[config.mk]
export PLATFORM = asap7
export DESIGN_NAME = ebus_arbiter
export DESIGN_NICKNAME = d
export VERILOG_FILES = /design/src/rtl/ebus_arbiter.sv
export SDC_FILE = /design/constraint.sdc
export NUM_CORES = 1
export LEC_CHECK = 0
export ABC_CLOCK_PERIOD_IN_PS = 188
export BUFFER_PORTS_ARGS = -buffer_cell BUFx2_ASAP7_75t_R
export CAP_MARGIN = 40
export CORE_ASPECT_RATIO = 1.75
export CORE_MARGIN = 0.5
export CORE_UTILIZATION = 44
export CORNER = BC
export DETAILED_ROUTE_END_ITERATION = 8
export GPL_TIMING_DRIVEN = 0
export HOLD_SLACK_MARGIN = 15.0
export PLACE_DENSITY = 0.89
export SLEW_MARGIN = 10
export SYNTH_ARGS = -nofsm -noshare
export SYNTH_HDL_FRONTEND = slang
export SYNTH_SLANG_ARGS = --single-unit
export TNS_END_PERCENT = 50
[constraint.sdc]
# times in ps, capacitances in fF
create_clock -name clk -period 188 [get_ports clk]
set_input_delay 9.4 -clock clk [delete_from_list [all_inputs] [get_ports clk]]
set_output_delay 9.4 -clock clk [all_outputs]
set_load 5 [all_outputs]
[src/rtl/ebus_arbiter.sv]
// ebus_arbiter: registered, handshaked ownership arbiter for the shared 36-bit EBUS.
// Ports: clk; resetN (async, active-low); req[NREQ] per-requester request, held for the tenure;
//   reqData[NREQ*36] requester i at [36*i+35:36*i]; grant one-hot registered grant;
//   EBUS[0:35] registered bus value; ebusValid; ebusOwner (valid with ebusValid);
//   timeoutErr one-cycle pulse when the hold watchdog ends a tenure.
// Build option EBUS_ARB_RR_EN: round-robin winner selection; undefined gives fixed priority (index 0 highest).
module ebus_arbiter #(
  parameter int NREQ = 7,
  parameter int MAXHOLD = 16
) (
  input  logic clk,
  input  logic resetN,
  input  logic [NREQ-1:0] req,
  input  logic [NREQ*36-1:0] reqData,
  output logic [NREQ-1:0] grant,
  output logic [0:35] EBUS,
  output logic ebusValid,
  output logic [$clog2(NREQ)-1:0] ebusOwner,
  output logic timeoutErr
);
  localparam int OW = $clog2(NREQ);
  typedef enum logic [1:0] {IDLE, XFER, RECOVER} stateT;
  stateT state, stateNext;
  logic [7:0] holdCnt, holdNext;
  logic [NREQ-1:0] grantNext;
  logic [0:35] ebusNext;
  logic validNext, timeoutNext, hit;
  logic [OW-1:0] ownerNext, win, idx;
  logic [35:0] slot [NREQ];
`ifdef EBUS_ARB_RR_EN
  logic [OW-1:0] lastOwner, lastNext;
`endif
  always_comb
    for (int i = 0; i < NREQ; i++) slot[i] = reqData[36*i +: 36];
  // Winner search walks NREQ slots from the start index, wrapping at NREQ-1.
  always_comb begin
`ifdef EBUS_ARB_RR_EN
    idx = (lastOwner == OW'(NREQ-1)) ? '0 : lastOwner + OW'(1);
`else
    idx = '0;
`endif
    win = '0;
    hit = 1'b0;
    for (int k = 0; k < NREQ; k++) begin
      if (!hit && req[idx]) begin
        win = idx;
        hit = 1'b1;
      end
      idx = (idx == OW'(NREQ-1)) ? '0 : idx + OW'(1);
    end
  end
  always_comb begin
    stateNext = state;
    grantNext = grant;
    ebusNext = EBUS;
    validNext = ebusValid;
    ownerNext = ebusOwner;
    holdNext = holdCnt;
    timeoutNext = 1'b0;
`ifdef EBUS_ARB_RR_EN
    lastNext = lastOwner;
`endif
    case (state)
      IDLE:
        if (hit) begin
          stateNext = XFER;
          grantNext = NREQ'(1) << win;
          ownerNext = win;
          holdNext = '0;
`ifdef EBUS_ARB_RR_EN
          lastNext = win;
`endif
        end
      XFER:
        // A dropped request outranks the watchdog, so no error on a simultaneous release.
        if (!req[ebusOwner] || holdCnt == 8'(MAXHOLD)) begin
          stateNext = RECOVER;
          grantNext = '0;
          ebusNext = '0;
          validNext = 1'b0;
          timeoutNext = req[ebusOwner];
        end else begin
          ebusNext = slot[ebusOwner];
          validNext = 1'b1;
          holdNext = holdCnt + 8'd1;
        end
      default: begin
        stateNext = IDLE;
        grantNext = '0;
        ebusNext = '0;
        validNext = 1'b0;
      end
    endcase
  end
  always_ff @(posedge clk or negedge resetN)
    if (!resetN) begin
      state <= IDLE;
      grant <= '0;
      EBUS <= '0;
      ebusValid <= 1'b0;
      ebusOwner <= '0;
      timeoutErr <= 1'b0;
      holdCnt <= '0;
`ifdef EBUS_ARB_RR_EN
      lastOwner <= OW'(NREQ-1);
`endif
    end else begin
      state <= stateNext;
      grant <= grantNext;
      EBUS <= ebusNext;
      ebusValid <= validNext;
      ebusOwner <= ownerNext;
      timeoutErr <= timeoutNext;
      holdCnt <= holdNext;
`ifdef EBUS_ARB_RR_EN
      lastOwner <= lastNext;
`endif
    end
endmodule

* Word level (Yosys, flattened, before mapping)
Index checks and enable logic that the tools add are counted.
** Cells by class
- Magnitude comparators :: 2
- Bitwise operators :: 1
- Eq/ne operators :: 5
- Shift operators :: 1
- Divide/modulo/power cells :: 0
- $add $sub $neg :: 1
- Multiplexer cells :: 33
- Reductions and logical operators :: 19
- $mul :: 0
** Operator list (count)
- $bmux W36 S3 :: 1
- $mux W36 :: 3
- $pmux W36 S2 :: 1
- $mux W8 :: 2
- $pmux W8 S2 :: 1
- $mux W3 :: 5
- $mux W7 :: 2
- $pmux W7 S2 :: 1
- $mux W1 :: 12
- $add A8 B1 Y8 const B :: 1
- $eq A8 B5 Y1 const B :: 1
- $logic_not A1 Y1 :: 7
- $shl A1 B3 Y7 const A :: 1
- $logic_and A1 B1 Y1 :: 6
- $ne A2 B2 Y1 const B :: 3
- $ge A4 B4 Y1 const B :: 1
- $lt A3 B4 Y1 const B :: 1
- $mux W2 :: 2
- $not A3 Y4 :: 1
- $pmux W2 S2 :: 1
- $reduce_and A2 Y1 :: 2
- $bmux W1 S3 :: 1
- $reduce_and A3 Y1 :: 1
- $eq A2 B1 Y1 const B :: 1
- 4 further kinds :: 4
** Storage, ports and cells
- Bits in read-only memories :: 0
- Bits in latches :: 0
- RAM bits :: 0
- Memories kept :: 0
- Output and inout bits :: 48
- Register bits :: 58

* Depth between registers and ports, before layout
Gate-level depths: netlist (run 1).
- Depth after elaboration :: 22
- Gate-level depth with buffers :: 9
- Mapped depth without buffers :: 6

* Worst setup path before layout (run 1)
OpenSTA, ideal clock, no wires.
- Path kind :: register to register
- From :: reg ebusOwner[1]
- To :: reg holdCnt[2]
- Buffers on the path :: 2
- Library setup time :: 15.4 ps
- Data required time :: 172.6 ps
- Stages on the path, launching flop included :: 9
- Period minus slack after synthesis :: 216.4 ps
- Slack :: -28.4 ps
- Data arrival time :: 201.1 ps
- Cell sequence :: DFFASRHQNx1 > BUFx6f > AOI211x1 > OR3x1 > AO21x2 > OR3x2 > BUFx6f > OR5x1 > OAI21x1
** On the way
- Word-level cells in the longest chain between the ends :: 6
** RTL lines
- from (decl) :: RTL line 18 : output logic [$clog2(NREQ)-1:0] ebusOwner,
- from (signal assigned) :: RTL line 112 : ebusOwner <= ownerNext;
- $bmux W1 S3 :: RTL line 76 : if (!req[ebusOwner] || holdCnt == 8'(MAXHOLD)) begin
- $mux W1 (not written as such) :: RTL line 76
- $logic_not A1 Y1 :: RTL line 76
- $logic_or A1 B1 Y1 :: RTL line 76
- $ne A2 B2 Y1 (no source line)
- $reduce_and A3 Y1 (no source line)
- to (signal assigned) :: RTL line 114 : holdCnt <= holdNext;
- to (decl) :: RTL line 24 : logic [7:0] holdCnt, holdNext;
Every way passes these cells. The select of a mux whose other input is x is not followed.
A chain may end at the register's enable or synchronous reset.

* Final worst setup path (run 1)
- From :: reg ebusOwner[1]
- To :: reg EBUS[30] (netlist bit)
** On the way
- Word-level cells in the longest chain between the ends :: 6
- Elaborated cells between the ends (all ways) :: 10
** RTL lines
- $not A3 Y4 (not written as such) / $bmux W1 S3 (equally long branches) :: RTL line 83, 76
- $bmux W36 S3 / $mux W1 (equally long branches) :: RTL line 83, 76
- $mux W36 (not written as such) / $logic_not A1 Y1 (equally long branches) :: RTL line 83, 76
- $mux W36 (not written as such) / $logic_or A1 B1 Y1 (equally long branches) :: RTL line 83, 76
- $mux W36 (*) :: RTL line 76
- $pmux W36 S2 (*) :: RTL line 63 : case (state)
- to (signal assigned) :: RTL line 110 : EBUS <= ebusNext;
- to (decl) :: RTL line 16 : output logic [0:35] EBUS,
Every way passes the cells marked *; elsewhere a longest branch is shown, timed or not. The select of a mux whose other input is x is not followed.

==> flow_metrics.py, run 1 <==
metrics = {
    "run_status": {
        "status": "complete, but fails checks",
        "failing_checks": "negative setup slack",
    },
    "sta": {
        "shortest_period_the_worst_path_allows_ps": 229,
        "timing.final.ws_setup_ps": -41.1,
        "hold_viol": 0,
        "achievable-frequency_mhz": 4370,
        "relSlewSlack_pct": 74.6,
        "worstMarginPinSlew_ps": 81.2,
        "final_max_slew_viol_count": 0,
        "timing.final.setup_violations": 54,
        "setup_total_neg_slack_ps": -1859,
        "grt_setup_unrepaired": "yes",
        "holdWs_ps": 17.5,
        "fin_skew_ps": 2.78,
        "min_period_over_period_pct": 122,
    },
    "grt": {
        "first_global_vias": 9639,
        "groute.usage.overall_pct": 18.1,
        "grt_first_pass_wirelength_um": 4590,
        "globalRouteOverflowTotal": 0,
        "pin_count_of_the_biggest_net_entering_global_routing": 36,
    },
    "power": {
        "power.ir.vdd_worst_uv": 15500,
        "powerDensity_nw_per_um2": 34600,
        "total_leakage_power_nw": 71.3,
    },
    "finish": {
        "drive_gt1_share_pct": 62.0,
        "layout_common_cells": "BUFx2_ASAP7_75t_R, INVx1_ASAP7_75t_R, NAND2x1_ASAP7_75t_R",
        "post-route-util_pct": 76.4,
        "mostFrequentLayoutCell": "BUFx2_ASAP7_75t_R",
        "nNetsFinal": 1600,
        "number_of_diodes": 0,
        "synthesis_to_layout_area_growth_pct": 71.7,
    },
    "worst_setup_path": {
        "crit_arrival_ps": 262,
        "critPathKind": "reg -> reg",
        "endpoint_kind": "register",
        "crit_path_max_fanout": 10,
        "crit_required_ps": 221,
        "worstSetupStartpointType": "register",
    },
    "yosys": {
        "synth_area_um2": 76.0,
        "synthesis.yosys.warnings": 1,
        "flip_flop_and_latch_count_after_synthesis": 58,
        "syn-instance-count": 663,
        "ys_seq_area_share_pct": 28.9,
        "synth_area_per_cell_um2": 0.115,
        "synthAdderAreaFrac_pct": 0,
        "synthArstFlopShare_pct": 100,
        "synth.lib_cells_used.distinct": 30,
        "synth_simple_gate_area_share_pct": 18.0,
        "compound_gate_portion_of_the_synthesized_area_pct": 38.8,
        "synth_comb_area_leader": "compound AO/OA/AOI/OAI gates",
        "ys_dominant_reg_cell": "DFFASRHQNx1_ASAP7_75t_R",
        "yosys.area_share.xor_xnor_pct": 0,
    },
    "placement": {
        "place.port_buffers": 308,
        "place.gp.congestion": 0.622,
        "dp_hpwl_um": 2070,
    },
    "detailed_routing": {
        "vias": 10100,
        "routed_via_density": 6.83,
        "post_drt_wl_per_cell_um": 2.19,
        "wirelength_um": 3220,
        "postRouteAntennaNets": 0,
        "drt_first_iter_violations": 237,
        "detail_route.first_pass.iterations": 4,
        "drc": 0,
    },
    "clock_network": {
        "clkLatencyLatePin_ps": 46,
        "clock_tree_from_tritoncts": "done",
        "clock_tree.root_cell": "BUFx4_ASAP7_75t_R",
        "clock_sinks": 58,
        "max-clock-path-buffers": 2,
        "clkSlewWorstSetupHoldPaths_ps": 16,
        "cts_htree_levels": 3,
        "cts_buffers": 9,
    },
    "floorplan": {
        "y_dimension_of_the_die_um": 18.4,
        "design.die.area_um2": 201,
        "core-area_um2": 171,
        "chipWidth_um": 10.9,
        "initial_utilization_pct": 44.5,
        "placement_rows": 64,
        "ioPinCount": 309,
    },
    "min_path": {
        "holdCritPathClass": "in -> async",
    },
    "run": {
        "cap_viol_max_count": 0,
    },
}
==> routing by layer <==
layer	wire (um)	vias to the layer above	share of wire (%)	track usage, %
M5	249	2	7.7	7.99
M1	-	3607	-	-
M6	0	2	0	0
M4	423	298	13	5.15
M2	842	5031	26	33.3
M7	0	-	0	0
M3	1710	1120	53	40.7
==> critical path: stages, from the launching register on <==
cell and delay [ps]:
DFFASRHQNx1_ASAP7_75t_R 48, BUFx6f_ASAP7_75t_R 17, AOI211x1_ASAP7_75t_R 13, OR3x1_ASAP7_75t_R 24, AO21x2_ASAP7_75t_R 22, OR3x2_ASAP7_75t_R 28, INVx2_ASAP7_75t_R 9, BUFx6f_ASAP7_75t_R 15
BUFx12f_ASAP7_75t_R 14, AO32x2_ASAP7_75t_R 21
==> through the flow <==
stage	power [mW]	cell area, um2	cells	worst slack, ps
6_report	4.51	131	1472	-41.1
5_1_grt	4.61	131	1472	-44.6
4_1_cts	4.25	126	1418	-38.4
3_5_place_dp	3.60	105	1157	-39.9
3_3_place_gp	3.56	105	1156	-37.3
2_1_floorplan	3.00	78.5	720	-25.4
==> power breakdown <==
part	switching [mW]	total (mW)	leakage, nW	internal (mW)
registers	0.0682	0.608	6.13	0.540
logic	1.80	3.49	63.6	1.69
clock network	0.185	0.414	1.53	0.229
==> cell type report <==
| cell class | instances | area [um2] |
|---|---|---|
| repair buffers | 608 | 45.3 |
| clock buffers | 13 | 1.68 |
| flip-flops and latches | 58 | 22.0 |
| plain buffers | 59 | 5.47 |
| multi-input cells | 405 | 43.4 |
| clock inverters | 3 | 0.233 |
| fillers | 720 | 40.3 |
| tie cells | 58 | 2.54 |
| inverters | 140 | 6.18 |
| well taps | 128 | 3.73 |
==> synth_stat cells (all sizes together) (2+ instances only) <==
| master | n | area share [%] |
|---|---|---|
| OR3 | 9 | 1.1 |
| NAND2 | 79 | 9.1 |
| INV | 140 | 8.1 |
| AOI22 | 3 | 0.58 |
| OR4 | 3 | 0.40 |
| AO21 | 47 | 5.4 |
| OA21 | 2 | 0.27 |
| DFFASRHQN | 58 | 29 |
| AND4 | 4 | 0.54 |
| AOI21 | 4 | 0.61 |
| AND2 | 45 | 5.2 |
| AO221 | 36 | 6.9 |
| OR2 | 3 | 0.35 |
| OAI22 | 4 | 0.77 |
| AND3 | 3 | 0.35 |
| BUF | 59 | 6.2 |
| OAI21 | 40 | 6.1 |
| AO32 | 41 | 6.7 |
| NOR2 | 5 | 0.58 |
| OR5 | 2 | 0.31 |
| OA211 | 73 | 11 |
==> flip-flops by register name, summed over array words and instances, names as in the netlist <==
| signal | flops |
|---|---|
| grant | 7 |
| ebusValid | 1 |
| EBUS | 36 |
| timeoutErr | 1 |
| state | 2 |
| holdCnt | 8 |
| ebusOwner | 3 |
==> what timing repair did <==
| action | in CTS | in global routing |
|---|---|---|
| gates cloned | 2 | 0 |
| endpoints found under the setup margin | 55 | 56 |
| resized for setup | 22 | 21 |
| setup buffers | 6 | 7 |
| pin swaps | 10 | 11 |
| hold endpoints to repair | 93 | 31 |
| hold buffers | 237 | 47 |
==> logic make-up after synthesis <==
| logic type | after synthesis |
|---|---|
| buffers and inverters | 199 |
| flip-flops | 58 |
| AO/OA/AOI/OAI | 251 |
| other | 1 |
| AND/OR/NAND/NOR | 154 |
==> final timing paths <==
path | endpoint | start | slack, ps | depth (start not counted)
max | EBUS[30]$_DFFE_PN0N_ | ebusOwner[1]$_DFFE_PN0P_ | -41 | 9
max reg2reg | EBUS[30]$_DFFE_PN0N_ | ebusOwner[1]$_DFFE_PN0P_ | -41 | 9
min in group clk | EBUS[8]$_DFFE_PN0N_ | reqData[243] | 18 | 4
min reg2reg | grant[5]$_DFFE_PN0P_ | grant[5]$_DFFE_PN0P_ | 40 | 1
max in group asynchronous | EBUS[34]$_DFFE_PN0N_ | resetN | 146 | 6
min | ebusValid$_DFFE_PN0N_ | resetN | 18 | 6
Power figures use the tool's default switching activity.
==> run 2: changes to the inputs <==
- PLACE_DENSITY: 0.89 -> 0.78
- SETUP_SLACK_MARGIN: unset -> 40.0
==> run 2 against run 1 <==
The flow still finishes with violations (negative setup slack). Combinational power down 3%. Non-clock buffer count down 3. Flip-flop and latch count unchanged. Register-to-register slack better by 9 ps. Largest cell class unchanged. Critical path depth unchanged.
==> flow_metrics.py, run 2 (synthesis gave the netlist of run 1 again) <==
metrics = {
    "floorplan": {
        "design.die.area_um2": 201,
        "core-area_um2": 171,
        "chipWidth_um": 10.9,
        "y_dimension_of_the_die_um": 18.4,
        "initial_utilization_pct": 44.5,
        "placement_rows": 64,
        "ioPinCount": 309,
    },
    "power": {
        "power.share.clock_pct": 9.9,
        "powerDensity_nw_per_um2": 34200,
        "power_switching_mw": 2.01,
        "power.sequential.fraction_pct": 13.6,
        "swShare_pct": 45.2,
        "power.share.combinational_pct": 76.5,
        "internal-power_mw": 2.43,
        "power.ir.vdd_worst_uv": 17200,
        "total_leakage_power_nw": 70.6,
    },
    "sta": {
        "shortest_period_the_worst_path_allows_ps": 220,
        "timing.final.setup_violations": 54,
        "final_max_slew_viol_count": 0,
        "hold_viol": 0,
        "timing.final.ws_setup_ps": -32.3,
        "grt_setup_unrepaired": "yes",
        "worstMarginPinSlew_ps": 78.0,
        "fin_skew_ps": 2.66,
        "relSlewSlack_pct": 75.6,
        "achievable-frequency_mhz": 4540,
        "min_period_over_period_pct": 117,
        "holdWs_ps": 16.4,
    },
    "run_status": {
        "failing_checks": "negative setup slack",
        "status": "complete, but fails checks",
    },
    "grt": {
        "grt_first_pass_wirelength_um": 4400,
        "first_global_vias": 9397,
        "groute.layer.m3.usage_pct": 39.2,
        "global_route.peak_usage_layer": "M3",
        "groute.usage.overall_pct": 17.2,
        "global_route.usage.m4_pct": 4.46,
        "globalRouteOverflowTotal": 0,
        "grt_use_m2_pct": 33.2,
        "pin_count_of_the_biggest_net_entering_global_routing": 36,
    },
    "finish": {
        "nNetsFinal": 1597,
        "largest-register": "EBUS",
        "biggestRegsByFlops": "EBUS: 36 flops, holdCnt: 8 flops, grant: 7 flops",
        "number_of_diodes": 0,
        "mostFrequentLayoutCell": "BUFx2_ASAP7_75t_R",
        "fillcell_total": 798,
        "synthesis_to_layout_area_growth_pct": 71.0,
        "largest_reg_flops": 36,
        "drive_gt1_share_pct": 61.9,
        "layout_common_cells": "BUFx2_ASAP7_75t_R, INVx1_ASAP7_75t_R, NAND2x1_ASAP7_75t_R",
    },
    "detailed_routing": {
        "m4WireLength_um": 389,
        "postRouteAntennaNets": 0,
        "vias": 9852,
        "drt_first_iter_violations": 243,
        "wirelength_um": 3050,
        "routed_via_density": 6.71,
        "post_drt_wl_per_cell_um": 2.08,
        "drt-m2-wl_um": 830,
        "drc": 0,
        "route.m3.wl_um": 1650,
        "detail_route.first_pass.iterations": 4,
    },
    "worst_setup_path": {
        "critical-path-top-delay-family": "buffers and inverters",
        "crit_required_ps": 221,
        "cp.buffers_inverters": 4,
        "crit_arrival_ps": 253,
        "critPathKind": "reg -> reg",
        "worstReg2RegStart": "ebusOwner[1]$_DFFE_PN0P_",
        "r2r.worst_path.cells": 9,
        "worstSetupStartpointType": "register",
        "critical_path.max_stage_delay_ps": 43,
        "crit-reg2reg-capture": "EBUS[32]$_DFFE_PN0N_",
        "crit_path_cell_trace": "BUFx6f > AOI211x1 > OR3x1 > AO21x2 > OR3x2 > INVx2 > BUFx6f > BUFx12f > AO32x2",
        "crit_path_frequent_cell": "BUFx6f_ASAP7_75t_R",
        "crit_path_max_fanout": 10,
        "endpoint_kind": "register",
        "critical_path.slowest_cell": "DFFASRHQNx1_ASAP7_75t_R",
        "worst-r2r-setup-slack_ps": -32,
    },
    "placement": {
        "place.gp.congestion": 0.606,
        "dp_hpwl_um": 2050,
        "place.port_buffers": 308,
        "preCtsSetupSlack_ps": -40.2,
    },
    "run": {
        "cap_viol_max_count": 0,
    },
    "clock_network": {
        "clock_sinks": 58,
        "clock_tree.root_cell": "BUFx4_ASAP7_75t_R",
        "clock_tree_from_tritoncts": "done",
        "cts_buffers": 9,
        "clkSlewWorstSetupHoldPaths_ps": 16,
        "max-clock-path-buffers": 2,
        "cts_htree_levels": 3,
        "clkLatencyLatePin_ps": 46,
    },
    "min_path": {
        "holdCritPathClass": "in -> async",
    },
}
[run 2: changes by cell type in the layout (fill, tap and decap cells not counted), moves of 2 or more]
cell	before	now
BUFx8_ASAP7_75t_R	3	1
BUFx3_ASAP7_75t_R	12	15
BUFx6f_ASAP7_75t_R	15	11
BUFx12_ASAP7_75t_R	1	3
INVx3_ASAP7_75t_R	3	0
[run 2: area by class of cell]
cell class	instances	area, um2	area share (%)
Buffer	59	5.32	4.09
Clock buffer	14	1.87	1.44
Clock inverter	2	0.175	0.135
Inverter	140	6.15	4.73
Multi-Input combinational cell	405	43.4	33.4
Sequential cell	58	22.0	16.9
Tap cell	128	3.73	2.87
Tie cell	58	2.54	1.95
Timing Repair Buffer	605	44.8	34.5
[run 2: what timing repair did]
action	in CTS	in global routing
pin swaps	13	2
endpoints found under the setup margin	60	61
resized for setup	31	4
hold endpoints to repair	96	36
hold buffers	237	47
setup buffers	9	2
cloned	1	0
[run 2: power groups by stage]
stage | clock network, mW | logic (mW) | registers (mW)
5_1_grt | 0.456 | 3.49 | 0.609
6_report | 0.441 | 3.40 | 0.603
3_5_place_dp | 0 | 2.99 | 0.612
3_3_place_gp | 0 | 2.97 | 0.610
2_1_floorplan | 0 | 2.40 | 0.605
4_1_cts | 0.439 | 3.29 | 0.603
[run 2: worst reg2reg max path, stage by stage (launching register included)]
cell                     delay (ps)
DFFASRHQNx1_ASAP7_75t_R          43
BUFx6f_ASAP7_75t_R               17
AOI211x1_ASAP7_75t_R             13
OR3x1_ASAP7_75t_R                22
AO21x2_ASAP7_75t_R               20
OR3x2_ASAP7_75t_R                28
INVx2_ASAP7_75t_R                 9
BUFx6f_ASAP7_75t_R               15
BUFx12f_ASAP7_75t_R              16
AO32x2_ASAP7_75t_R               23
[run 2: per-stage QoR]
stage	util, %	power, mW	TNS (ps)	cell area [um2]	std cells
4_1_cts	74.0	4.33	-1187	126	1420
5_1_grt	76.1	4.55	-1628	130	1469
3_5_place_dp	61.5	3.60	-1496	105	1157
3_3_place_gp	61.3	3.58	-1411	105	1156
6_report	76.1	4.44	-1364	130	1469
2_1_floorplan	-	3.00	-770	78.5	720
[run 2: worst max path at each step]
stage | start | endpoint | cells past startpoint
floorplan | ebusOwner[1]$_DFFE_PN0P_ | holdCnt[2]$_DFFE_PN0P_ | 8
global placement | ebusOwner[0]$_DFFE_PN0P_ | EBUS[34]$_DFFE_PN0N_ | 8
detailed placement | ebusOwner[0]$_DFFE_PN0P_ | EBUS[32]$_DFFE_PN0N_ | 8
CTS | ebusOwner[1]$_DFFE_PN0P_ | EBUS[32]$_DFFE_PN0N_ | 9
global route | ebusOwner[1]$_DFFE_PN0P_ | EBUS[33]$_DFFE_PN0N_ | 9
finish | ebusOwner[1]$_DFFE_PN0P_ | EBUS[32]$_DFFE_PN0N_ | 9
[run 2: layer usage]
layer	vias to the layer above	part of all wire (%)
M2	4945	27
M1	3601	-
M6	0	0.033
M4	244	13
M7	-	0
M5	2	5.8
M3	1060	54
==> run 3: changes to the inputs <==
- ABC_CLOCK_PERIOD_IN_PS: 188 -> 200
- clock period: 188 -> 200 ps (I/O delays scaled with it)
==> run 3 against run 2 <==
The flow still finishes with violations (negative setup slack). Worst setup slack better by 13 ps. Worst hold slack worse by 1.8 ps. Critical path type unchanged. Final cell count down 0.14%. Clock skew down 0.19 ps. Die area unchanged. Critical path depth down 1. First-iteration DRC count up 10%. Power down 6.9%. Sequential share of layout area about the same. Via count up 2.2%.
==> flow_metrics.py, run 3 (synthesis gave the netlist of run 1 again) <==
metrics = {
    "min_path": {
        "holdCritPathClass": "in -> reg",
        "hold_critical_path_depth": 4,
    },
    "sta": {
        "final_max_slew_viol_count": 0,
        "grt_setup_unrepaired": "yes",
        "relSlewSlack_pct": 67.2,
        "worstMarginPinSlew_ps": 105,
        "holdWs_ps": 14.6,
        "achievable-frequency_mhz": 4560,
        "setup_total_neg_slack_ps": -699,
        "min_period_over_period_pct": 110,
        "shortest_period_the_worst_path_allows_ps": 219,
        "timing.final.ws_setup_ps": -19.5,
        "timing.final.setup_violations": 51,
        "fin_skew_ps": 2.47,
        "hold_viol": 0,
    },
    "worst_setup_path": {
        "crit_arrival_ps": 252,
        "r2r.worst_path.cells": 8,
        "critical_path.max_stage_delay_ps": 54,
        "path_depth": 8,
        "crit_path_cell_trace": "INVx1 > AND2x2 > AO32x1 > OR3x2 > INVx2 > BUFx6f > BUFx12f > AO32x2",
        "worstSetupStartpointType": "register",
        "crit_path_max_fanout": 10,
        "critical-path-top-delay-family": "flip-flops",
        "critical_path.slowest_cell": "DFFASRHQNx1_ASAP7_75t_R",
        "endpoint_kind": "register",
        "crit_required_ps": 232,
        "critPathKind": "reg -> reg",
        "cp.buffers_inverters": 4,
    },
    "detailed_routing": {
        "detail_route.first_pass.iterations": 4,
        "vias": 10100,
        "postRouteAntennaNets": 0,
        "post_drt_wl_per_cell_um": 2.09,
        "wirelength_um": 3070,
        "routed_via_density": 6.86,
        "drc": 0,
        "drt_first_iter_violations": 268,
    },
    "finish": {
        "biggestRegsByFlops": "EBUS: 36 flops, holdCnt: 8 flops, grant: 7 flops",
        "nNetsFinal": 1596,
        "ff_latch_area_um2": 22.0,
        "stdcell_count": 1467,
        "number_of_diodes": 0,
        "post-route-util_pct": 75.9,
        "layout_common_cells": "BUFx2_ASAP7_75t_R, INVx1_ASAP7_75t_R, NAND2x1_ASAP7_75t_R",
        "largest-register": "EBUS",
        "area_of_combinational_cells_with_multiple_inputs_um2": 43.4,
        "mostFrequentLayoutCell": "BUFx2_ASAP7_75t_R",
        "fillcell_total": 822,
        "fin_area_um2": 130,
        "synthesis_to_layout_area_growth_pct": 70.5,
        "drive_gt1_share_pct": 61.8,
        "largest_reg_flops": 36,
    },
    "floorplan": {
        "core-area_um2": 171,
        "chipWidth_um": 10.9,
        "initial_utilization_pct": 44.5,
        "ioPinCount": 309,
        "design.die.area_um2": 201,
        "y_dimension_of_the_die_um": 18.4,
        "placement_rows": 64,
    },
    "placement": {
        "place.port_buffers": 308,
        "place.gp.congestion": 0.594,
        "preCtsSetupSlack_ps": -28.1,
        "number_of_placed_instances_taps_included": 1157,
        "dp_hpwl_um": 2070,
        "post_dp_cell_area_um2": 105,
    },
    "grt": {
        "pin_count_of_the_biggest_net_entering_global_routing": 30,
        "groute.usage.overall_pct": 17.6,
        "first_global_vias": 9615,
        "globalRouteOverflowTotal": 0,
        "grt_first_pass_wirelength_um": 4500,
    },
    "power": {
        "power_mw": 4.14,
        "power.ir.vdd_worst_uv": 14300,
        "powerDensity_nw_per_um2": 31900,
        "total_leakage_power_nw": 70.2,
    },
    "clock_network": {
        "cts_htree_levels": 3,
        "clock_sinks": 58,
        "max-clock-path-buffers": 2,
        "clkLatencyLatePin_ps": 46,
        "clock_tree.root_cell": "BUFx4_ASAP7_75t_R",
        "clock_tree_from_tritoncts": "done",
        "cts_buffers": 9,
        "clkSlewWorstSetupHoldPaths_ps": 15,
    },
    "run_status": {
        "status": "complete, but fails checks",
        "failing_checks": "negative setup slack",
    },
    "run": {
        "cap_viol_max_count": 0,
    },
}
run 3: changes by cell type in the layout (fill, tap and decap cells not counted), sizes merged:
cell	delta
INV	-1
BUF	-1
run 3: timing repair:
item / 4_1_cts / 5_1_grt
endpoints found under the hold margin: 75 / 35
setup buffers: 9 / 2
setup endpoints to repair: 58 / 59
hold buffers: 237 / 46
pin swaps: 15 / 9
cloned: 1 / 0
gates resized for setup: 26 / 3
run 3: metal layers:
metal / vias to the layer above / global-route usage, % / wire length, um
M7: - / 0 / 0
M3: 1171 / 39.7 / 1620
M5: 6 / 6.99 / 222
M6: 0 / 0 / 6
M1: 3598 / - / -
M2: 5007 / 33.5 / 821
M4: 286 / 4.58 / 399
run 3: path summary, 6_finish.rpt:
| kind | start | slack [ps] | end |
|---|---|---|---|
| worst max register to register | ebusOwner[0]$_DFFE_PN0P_ | -19 | EBUS[23]$_DFFE_PN0N_ |
| min in group asynchronous | resetN | 18 | grant[1]$_DFFE_PN0P_ |
| worst max-delay path | ebusOwner[0]$_DFFE_PN0P_ | -19 | EBUS[23]$_DFFE_PN0N_ |
| worst min register to register | grant[2]$_DFFE_PN0P_ | 40 | grant[2]$_DFFE_PN0P_ |
| worst min-delay path | reqData[243] | 15 | EBUS[8]$_DFFE_PN0N_ |
| max in group asynchronous | resetN | 149 | EBUS[17]$_DFFE_PN0N_ |
run 3: tightest hold or removal path: cells and delay by family:
kind                   cells  cell delay, ps
AO/OA/AOI/OAI              3              52
buffers and inverters      1              10
run 3: layout make-up:
cell class	count	share of cell area (%)
Multi-Input combinational cell	405	33.5
Tie cell	58	1.96
Buffer	59	4.08
Sequential cell	58	17.0
Clock buffer	14	1.35
Timing Repair Buffer	604	34.5
Inverter	140	4.74
Tap cell	128	2.88
Clock inverter	1	0.0562
run 3: power breakdown:
group	total [mW]	switching (mW)	internal [mW]	leakage [nW]
sequential	0.567	0.0594	0.508	6.13
combinational	3.19	1.65	1.54	62.6
clock	0.379	0.163	0.216	1.46
total	4.14	1.87	2.26	70.2
